[src/rtl/ssd1963_bus_writer.sv]
// One SSD1963 8080-bus write transaction: a command byte followed by a repeated data word.
// Pin registers are loaded from the FSM state, so every pin follows its state by one cycle.
module ssd1963_bus_writer #(
    parameter int DW       = 16,
    parameter int CNTW     = 20,
    parameter int CS_SETUP = 1,
    parameter int WR_LOW   = 2,
    parameter int WR_HIGH  = 2
) (
    input  logic            clk,
    input  logic            rst,
    input  logic            task_start,
    input  logic [7:0]      task_cmd,
    input  logic [DW-1:0]   task_word,
    input  logic [CNTW-1:0] task_count,
    output logic            task_done,
    output logic            busy,
    output logic            lcd_cs_n,
    output logic            lcd_dc,
    output logic            lcd_wr_n,
    output logic            lcd_rd_n,
    output logic [DW-1:0]   lcd_d
);

    localparam int TW = 16;
    localparam logic [TW-1:0] T_SETUP = TW'(CS_SETUP - 1);
    localparam logic [TW-1:0] T_LO    = TW'(WR_LOW - 1);
    localparam logic [TW-1:0] T_HI    = TW'(WR_HIGH - 1);

    typedef enum logic [2:0] {
        IDLE, SETUP, CMD_LO, CMD_HI, DAT_LO, DAT_HI, HOLD, DONE
    } state_t;

    state_t          state_q, state_d;
    logic [TW-1:0]   tmr_q, tmr_d;
    logic [CNTW-1:0] rem_q, rem_d;
    logic [CNTW-1:0] cnt_q, cnt_d;
    logic [7:0]      cmd_q, cmd_d;
    logic [DW-1:0]   word_q, word_d;

    logic            done_q, done_d;
    logic            busy_q, busy_d;
    logic            cs_n_q, cs_n_d;
    logic            dc_q, dc_d;
    logic            wr_n_q, wr_n_d;
    logic [DW-1:0]   d_q, d_d;
    logic            tmr_last;

    assign tmr_last = (tmr_q == '0);

    always_comb begin
        state_d = state_q;
        tmr_d   = tmr_q;
        rem_d   = rem_q;
        cnt_d   = cnt_q;
        cmd_d   = cmd_q;
        word_d  = word_q;
        dc_d    = dc_q;
        d_d     = d_q;
        busy_d  = (state_q != IDLE);
        done_d  = (state_q == DONE);
        cs_n_d  = (state_q == IDLE) || (state_q == DONE);
        wr_n_d  = !((state_q == CMD_LO) || (state_q == DAT_LO));

        case (state_q)
            IDLE: begin
                // busy_q still high here means task_done is on the pins; refuse that start
                if (task_start && !busy_q) begin
                    cmd_d   = task_cmd;
                    word_d  = task_word;
                    cnt_d   = task_count;
                    tmr_d   = T_SETUP;
                    state_d = SETUP;
                end
            end
            SETUP: begin
                dc_d = 1'b0;
                d_d  = DW'(cmd_q);
                if (tmr_last) begin
                    tmr_d   = T_LO;
                    state_d = CMD_LO;
                end else begin
                    tmr_d = tmr_q - TW'(1);
                end
            end
            CMD_LO: begin
                if (tmr_last) begin
                    tmr_d   = T_HI;
                    state_d = CMD_HI;
                end else begin
                    tmr_d = tmr_q - TW'(1);
                end
            end
            CMD_HI: begin
                if (tmr_last) begin
                    if (cnt_q != '0) begin
                        // data phase set up while wr_n is still high
                        dc_d    = 1'b1;
                        d_d     = word_q;
                        rem_d   = cnt_q;
                        tmr_d   = T_LO;
                        state_d = DAT_LO;
                    end else begin
                        state_d = HOLD;
                    end
                end else begin
                    tmr_d = tmr_q - TW'(1);
                end
            end
            DAT_LO: begin
                if (tmr_last) begin
                    tmr_d   = T_HI;
                    state_d = DAT_HI;
                end else begin
                    tmr_d = tmr_q - TW'(1);
                end
            end
            DAT_HI: begin
                if (tmr_last) begin
                    rem_d = rem_q - CNTW'(1);
                    if (rem_q == CNTW'(1)) begin
                        state_d = HOLD;
                    end else begin
                        tmr_d   = T_LO;
                        state_d = DAT_LO;
                    end
                end else begin
                    tmr_d = tmr_q - TW'(1);
                end
            end
            HOLD: begin
                state_d = DONE;
            end
            DONE: begin
                dc_d    = 1'b1;
                state_d = IDLE;
            end
            default: begin
                state_d = IDLE;
            end
        endcase
    end

    always_ff @(posedge clk or posedge rst) begin
        if (rst) begin
            state_q <= IDLE;
            tmr_q   <= '0;
            rem_q   <= '0;
            cnt_q   <= '0;
            cmd_q   <= '0;
            word_q  <= '0;
            done_q  <= 1'b0;
            busy_q  <= 1'b0;
            cs_n_q  <= 1'b1;
            dc_q    <= 1'b1;
            wr_n_q  <= 1'b1;
            d_q     <= '0;
        end else begin
            state_q <= state_d;
            tmr_q   <= tmr_d;
            rem_q   <= rem_d;
            cnt_q   <= cnt_d;
            cmd_q   <= cmd_d;
            word_q  <= word_d;
            done_q  <= done_d;
            busy_q  <= busy_d;
            cs_n_q  <= cs_n_d;
            dc_q    <= dc_d;
            wr_n_q  <= wr_n_d;
            d_q     <= d_d;
        end
    end

    assign task_done = done_q;
    assign busy      = busy_q;
    assign lcd_cs_n  = cs_n_q;
    assign lcd_dc    = dc_q;
    assign lcd_wr_n  = wr_n_q;
    assign lcd_rd_n  = 1'b1;
    assign lcd_d     = d_q;

endmodule
[config.mk]
export PLATFORM = ihp-sg13g2
export DESIGN_NAME = ssd1963_bus_writer
export DESIGN_NICKNAME = d
export VERILOG_FILES = /design/src/rtl/ssd1963_bus_writer.sv
export SDC_FILE = /design/constraint.sdc
export NUM_CORES = 1
export LEC_CHECK = 0
export ABC_AREA = 0
export BUFFER_PORTS_ARGS = -buffer_cell sg13g2_buf_2
export CAP_MARGIN = 0
export CORE_ASPECT_RATIO = 1.2
export CORE_MARGIN = 17
export CORE_UTILIZATION = 40
export DETAILED_ROUTE_END_ITERATION = 16
export HOLD_SLACK_MARGIN = 0.05
export PLACE_DENSITY = 0.62
export SLEW_MARGIN = 20
export SYNTH_ARGS = -nofsm -noshare
export SYNTH_HDL_FRONTEND = slang
export SYNTH_SLANG_ARGS = --single-unit
[constraint.sdc]
create_clock -name clk -period 3.3 [get_ports clk]
set_input_delay 0.165 -clock clk [delete_from_list [all_inputs] [get_ports clk]]
set_output_delay 0.165 -clock clk [all_outputs]
set_load 0.05 [all_outputs]
==> out/summary.txt, run 1 <==
total power divided by cell area - 258 nW/um^2
Seq cells post-synth - 104
Leakage - 783 nW
post-CTS setup buffer count - 0
Final Max Tran Viols - 0
vias in the first global route - 3962
CP startpoint kind - register
routed vias - 3839
Vias/cell - 6.22
RR Startpoint - tmr_q[0]
Longest Clk Path Bufs - 2
CP most frequent cell - buf_1
Overall Global Routing Usage - 6.60%
share of cells above drive strength 1 - 14.7%
HPWL after DPL - 12300 microns
Post-Route Skew - 0.00747 ns
CTS Buf Count - 17
# Taps - 0
post-cts gate resize count - 0
placed instance count - 555
fmax - 499 MHz
most common cell after layout, fill and taps aside - dfrbpq_1
Worst path max stage delay - 0.27 ns
critical path arrival - 2.18 ns
Worst Path Buf+Inv - 3
worst hold path startpoint - task_word[11]
Filler Cell Count - 1241
Synth warnings - 1
Metal2 Resource Use GR - 17.5%
hold buffers post-CTS - 23
Slew @ Worst Pin - 0.369 ns
Synth Instances - 481
CP endpoint kind - register
final worst path period share - 60.7%
DRT iter0 DRCs - 232
failing checks - fanout limit
WL/cell - 26.7 microns
global-route wire length before repair - 26000 microns
syn_nets - 528
crit-path cells - nor3_2, nand4_1, nor3_2, nand4_1, buf_1, buf_1, buf_1, or2_1, a21oi_2
Area growth, synth to finish - 20.9%
CTS Sinks - 104
Routed Antenna Nets - 0
GR Metal4 Demand/Resource - 0%
placed cell areas - 9650 sq um
Min Hold Slack - 0.0673 ns
Top Usage Layer GRT - Metal2
Clock transition at path regs - 0.03 ns
Metal3 WL post-DR - 6610 microns
CP top delay family - simple AND/OR/NAND/NOR gates
GPL Wtd Cong - 0.504
number of distinct library cells after synthesis - 31
Hold WC Path Type - input pin to register
Root Buffer - buf_8
Slowest cell on crit path - nor3_2
diode count - 0
post-route design area - 11100 sq um
Mapped Avg Cell Area - 19.0 sq um
NumNets Final - 658
TNS Setup - 0 ns
crit path time final - 2.00 ns
DRT Wirelength - 16500 microns
Metal3 Use GR - 9.73%
Std-Cell Rows - 43
DRC Markers - 0
First-pass DRT Iterations - 4
grt total ovfl - 0
pin count of the biggest net entering global routing - 17
setup repair after global routing missed its margin - no
initial antenna violation count - 0
# setup viols final - 0
worst skew pair latency - 0.30 ns
Die X - 172 microns
CP startpoint - tmr_q[0]
final hold viol count - 0
Max-Cap Viols - 0
die height - 200 microns
core footprint - 22300 sq um
die area - 34300 sq um
status - finished with violations
PortBufs - 67
Metal2 Wirelength - 9600 microns
worst-path fanout max - 8
Clock H-tree levels - 4
Crit Path Class - register to register
Initial Utilization - 40.9%
Metal4 routed WL - 261 microns
max-fanout violation count - 1
Slew headroom - 85.3%
CTS tree - built
Worst VDD drop - 3.88 mV
commonest cells after routing, fill and taps aside - dfrbpq_1, buf_2, mux2_1
I/O pin count - 69
Finished Layout Cells - 617
Syn Std Cell Area - 9140 sq um
sequential area share after synthesis - 55.8%
Worst EP required - 3.48 ns
==> registers in the layout, summed over array words and instances (netlist names) <==
register   cells
state_q        3
task_done      1
cnt_q         20
tmr_q         16
lcd_d         16
lcd_dc         1
lcd_cs_n       1
busy           1
lcd_wr_n       1
cmd_q          8
rem_q         20
word_q        16
==> through the flow <==
| step | util [%] | setup WS, ns | power, W |
|---|---|---|---|
| floorplan | - | 1.14 | 0.00171 |
| global placement | 43.3 | 1.41 | 0.00173 |
| detailed placement | 43.3 | 1.31 | 0.00173 |
| CTS | 48.5 | 1.31 | 0.00286 |
| global route | 49.5 | 1.11 | 0.00291 |
| finish | 49.5 | 1.30 | 0.00285 |
==> final cells by class <==
cell class	instances	area, sq um	share of cell area (%)
clock buffer	17	749	6.78
clock inverter	8	43.5	0.394
timing repair buffer	144	1500	13.6
multi-input combinational	314	3500	31.6
inverter	29	158	1.43
sequential	104	5090	46.1
tie	1	7.26	0.0657
==> cells by family after synthesis <==
| kind of cell | share of synthesized area (%) |
|---|---|
| AND/OR/NAND/NOR | 13.4 |
| AO/OA/AOI/OAI | 12.4 |
| multiplexers | 12.3 |
| flip-flops | 55.8 |
| other | 0.0794 |
| buffers and inverters | 5.90 |
| XOR/XNOR | 0.159 |
==> path summary, 6_finish.rpt <==
| kind | endpoint | slack (ns) | cells past startpoint |
|---|---|---|---|
| setup / recovery | rem_q[19] | 1.30 | 9 |
| hold / removal | word_q[11] | 0.07 | 2 |
| setup reg to reg | rem_q[19] | 1.30 | 9 |
| hold reg to reg | tmr_q[15] | 0.28 | 2 |
| max in group asynchronous | rem_q[10] | 2.33 | 5 |
| min in group asynchronous | lcd_d[4] | 0.20 | 2 |
==> synth_stat cells <==
cell / n / share of area, %
or4_1: 1 / 0.16
nor3_1: 10 / 0.99
nor4_1: 10 / 1.2
a221oi_1: 1 / 0.16
a21oi_2: 2 / 0.32
inv_1: 29 / 1.7
a21o_1: 11 / 1.5
tiehi: 1 / 0.079
nand3b_1: 1 / 0.14
nand2_1: 25 / 2.0
xor2_1: 1 / 0.16
dfrbpq_1: 104 / 56
nor3_2: 5 / 0.89
a22oi_1: 14 / 1.7
a21oi_1: 28 / 2.8
or3_1: 3 / 0.42
buf_4: 4 / 0.64
o21ai_1: 60 / 6.0
buf_2: 2 / 0.20
nand3_1: 11 / 1.1
or2_1: 5 / 0.50
nand2b_1: 6 / 0.60
nor2b_1: 7 / 0.70
and2_1: 11 / 1.1
nand4_1: 7 / 0.83
buf_16: 2 / 0.99
mux2_1: 62 / 12
buf_1: 23 / 1.8
buf_8: 2 / 0.52
and3_1: 3 / 0.42
nor2_1: 30 / 2.4
==> power by group <==
part,total [W],internal (W),switching (W)
Clock,0.00110,0.000733,0.000369
Sequential,0.00168,0.00168,0
Combinational,0.0000668,0.0000399,0.0000268
Total,0.00285,0.00245,0.000396
==> per-layer routing <==
layer | share of wire (%) | vias up
Metal1 | - | 2022
Metal2 | 58 | 1748
Metal3 | 40 | 69
Metal4 | 1.6 | 0
Metal5 | 0 | -
Power figures use the tool's default switching activity.
==> run 2, diff against run 1 <==
- PLACE_DENSITY: 0.62 -> 0.64
- clock period: 3.3 -> 1.71 ns (I/O delays scaled with it)
==> run 2 against run 1 <==
  * The flow still finishes with violations (fanout limit)
  * Maximum frequency increased by 26%
  * Setup slack got worse by 1.2 ns
  * Total power increased by 93%
  * Count of clock-buffer cells in the layout stayed put
  * First-iteration DRC count decreased by 41%
  * Sequential cell count unchanged
  * Critical endpoint is now rem_q[0]
==> out/summary.txt, run 2 (same netlist as run 1, synthesis figures left out) <==
Clock transition at path regs - 0.03 ns (about the same)
Largest regs - cnt_q (20), rem_q (20)
critical path arrival - 1.77 ns (-0.41 ns)
share of cells above drive strength 1 - 15.7% (+0.97 points)
CTS tree - built
Longest Clk Path Bufs - 2 (unchanged)
CP top delay family - simple AND/OR/NAND/NOR gates
Hold WC Path Type - input pin to asynchronous set/reset pin
die area - 34300 sq um (unchanged)
failing checks - fanout limit
Setup WS post-layout - 0.124 ns (-1.17 ns)
DRT iter0 DRCs - 136 (-41%)
final worst path period share - 92.7% (+32 points)
PortBufs - 67 (unchanged)
HPWL after DPL - 12900 microns (+4.1%)
R2R cell count - 8 (-1)
Worst EP required - 1.89 ns (-1.59 ns)
Slew @ Worst Pin - 0.344 ns (-0.0252 ns)
vias in the first global route - 4256 (+7.4%)
fin util - 51.0% (+1.5 points)
core footprint - 22300 sq um (unchanged)
Levels on crit path - 8 (-1)
placed cell areas - 9840 sq um (+1.9%)
Root Buffer - buf_8
commonest cells after routing, fill and taps aside - dfrbpq_1, buf_2, mux2_1
Crit Path Class - register to register
Post-Route Skew - 0.00407 ns (-0.00340 ns)
total power divided by cell area - 483 nW/um^2 (+87%)
Worst VDD drop - 44.5 mV (+1000%)
most common cell after layout, fill and taps aside - dfrbpq_1
CP endpoint kind - register
# setup viols final - 0 (unchanged)
WL/cell - 26.4 microns (-1.2%)
NumNets Final - 690 (+4.9%)
Worst Path Buf+Inv - 2 (-1)
Final Max Tran Viols - 0 (unchanged)
routed vias - 4005 (+4.3%)
Leakage - 771 nW (-1.6%)
Worst path max stage delay - 0.25 ns (-0.02 ns)
RR Startpoint - tmr_q[4]
diode count - 0 (unchanged)
crit-path cells - nor3_2, nand4_1, nor3_2, nand4_1, buf_2, buf_1, a21o_1, a21o_1
Clock H-tree levels - 4 (unchanged)
Overall Global Routing Usage - 6.97% (+0.37 points)
# Taps - 0 (unchanged)
worst slack, placed - 0.125 ns (-1.18 ns)
Filler Cell Count - 1215 (-2.1%)
Slowest cell on crit path - nand4_1
grt total ovfl - 0 (unchanged)
DRT Wirelength - 17100 microns (+3.9%)
First-pass DRT Iterations - 4 (unchanged)
crit path time final - 1.59 ns (-0.419 ns)
CP startpoint kind - register
Vias/cell - 6.17 (-0.82%)
max-fanout violation count - 1 (unchanged)
Initial Utilization - 40.9% (unchanged)
Max-Cap Viols - 0 (unchanged)
Slew headroom - 86.3% (+1.0 points)
post-route design area - 11400 sq um (+3.0%)
status - finished with violations
TNS Setup - 0 ns (unchanged)
initial antenna violation count - 0 (unchanged)
r2r endpoint - rem_q[0]
I/O pin count - 69 (unchanged)
Min Hold Slack - 0.141 ns (+0.0739 ns)
Worst R2R Setup Slack - 0.12 ns (-1.17 ns)
worst skew pair latency - 0.30 ns (about the same)
final hold viol count - 0 (unchanged)
pin count of the biggest net entering global routing - 17 (unchanged)
worst-path fanout max - 8 (unchanged)
CP startpoint - tmr_q[4]
Std-Cell Rows - 43 (unchanged)
GPL Wtd Cong - 0.523 (+3.8%)
die height - 200 microns (unchanged)
setup repair after global routing missed its margin - no
Area growth, synth to finish - 24.6%
CTS Sinks - 104 (unchanged)
DRC Markers - 0 (unchanged)
Routed Antenna Nets - 0 (unchanged)
crit path to - rem_q[0]
CTS Buf Count - 17 (unchanged)
Die X - 172 microns (unchanged)
fmax - 631 MHz (+26%)
global-route wire length before repair - 27400 microns (+5.6%)
==> run 2: how the worst min path moves through the flow <==
stage | start | end | slack (ns)
finish | rst | cmd_q[5] | 0.14
global route | rst | cmd_q[5] | 0.14
global placement | tmr_q[15] | tmr_q[15] | 0.27
detailed placement | tmr_q[15] | tmr_q[15] | 0.27
floorplan | task_count[10] | cnt_q[10] | 0.22
CTS | rst | lcd_d[4] | 0.14
==> run 2: per-layer routing <==
metal   routed length (microns)  share of wire [%]  vias up  GRT usage, %
Metal5                        0                  0        -             0
Metal2                     9900                 58     1822          18.2
Metal3                     6770                 40       92          10.4
Metal4                      455                2.7        0        0.0782
Metal1                        -                  -     2091             -
==> run 2: repair_timing <==
action,4_1_cts,5_1_grt
endpoints found under the hold margin,44,0
gates resized for setup,0,1
setup endpoints to repair,0,11
hold buffers,44,0
setup buffers,0,3
==> run 2: power breakdown <==
group | internal, W | total, W | switching [W]
clock network | 0.00141 | 0.00212 | 0.000703
registers | 0.00324 | 0.00324 | 0
logic | 0.0000868 | 0.000142 | 0.0000551
==> run 2: final cells by class <==
type / instances / area (sq um) / share of cell area, %
timing repair buffer: 176 / 1830 / 16.1
clock inverter: 8 / 43.5 / 0.383
sequential: 104 / 5090 / 44.8
inverter: 29 / 160 / 1.40
clock buffer: 17 / 749 / 6.58
tie: 1 / 7.26 / 0.0638
multi-input combinational: 314 / 3500 / 30.7
==> run 2: worst min-delay path, delay by kind of cell <==
| family | cells | cell delay [ns] |
|---|---|---|
| buffers and inverters | 3 | 0.23 |
==> run 2: through the flow <==
stage               std cells  power [W]
detailed placement        577    0.00335
finish                    649    0.00550
global placement          577    0.00335
CTS                       646    0.00554
floorplan                 481    0.00330
global route              649    0.00563
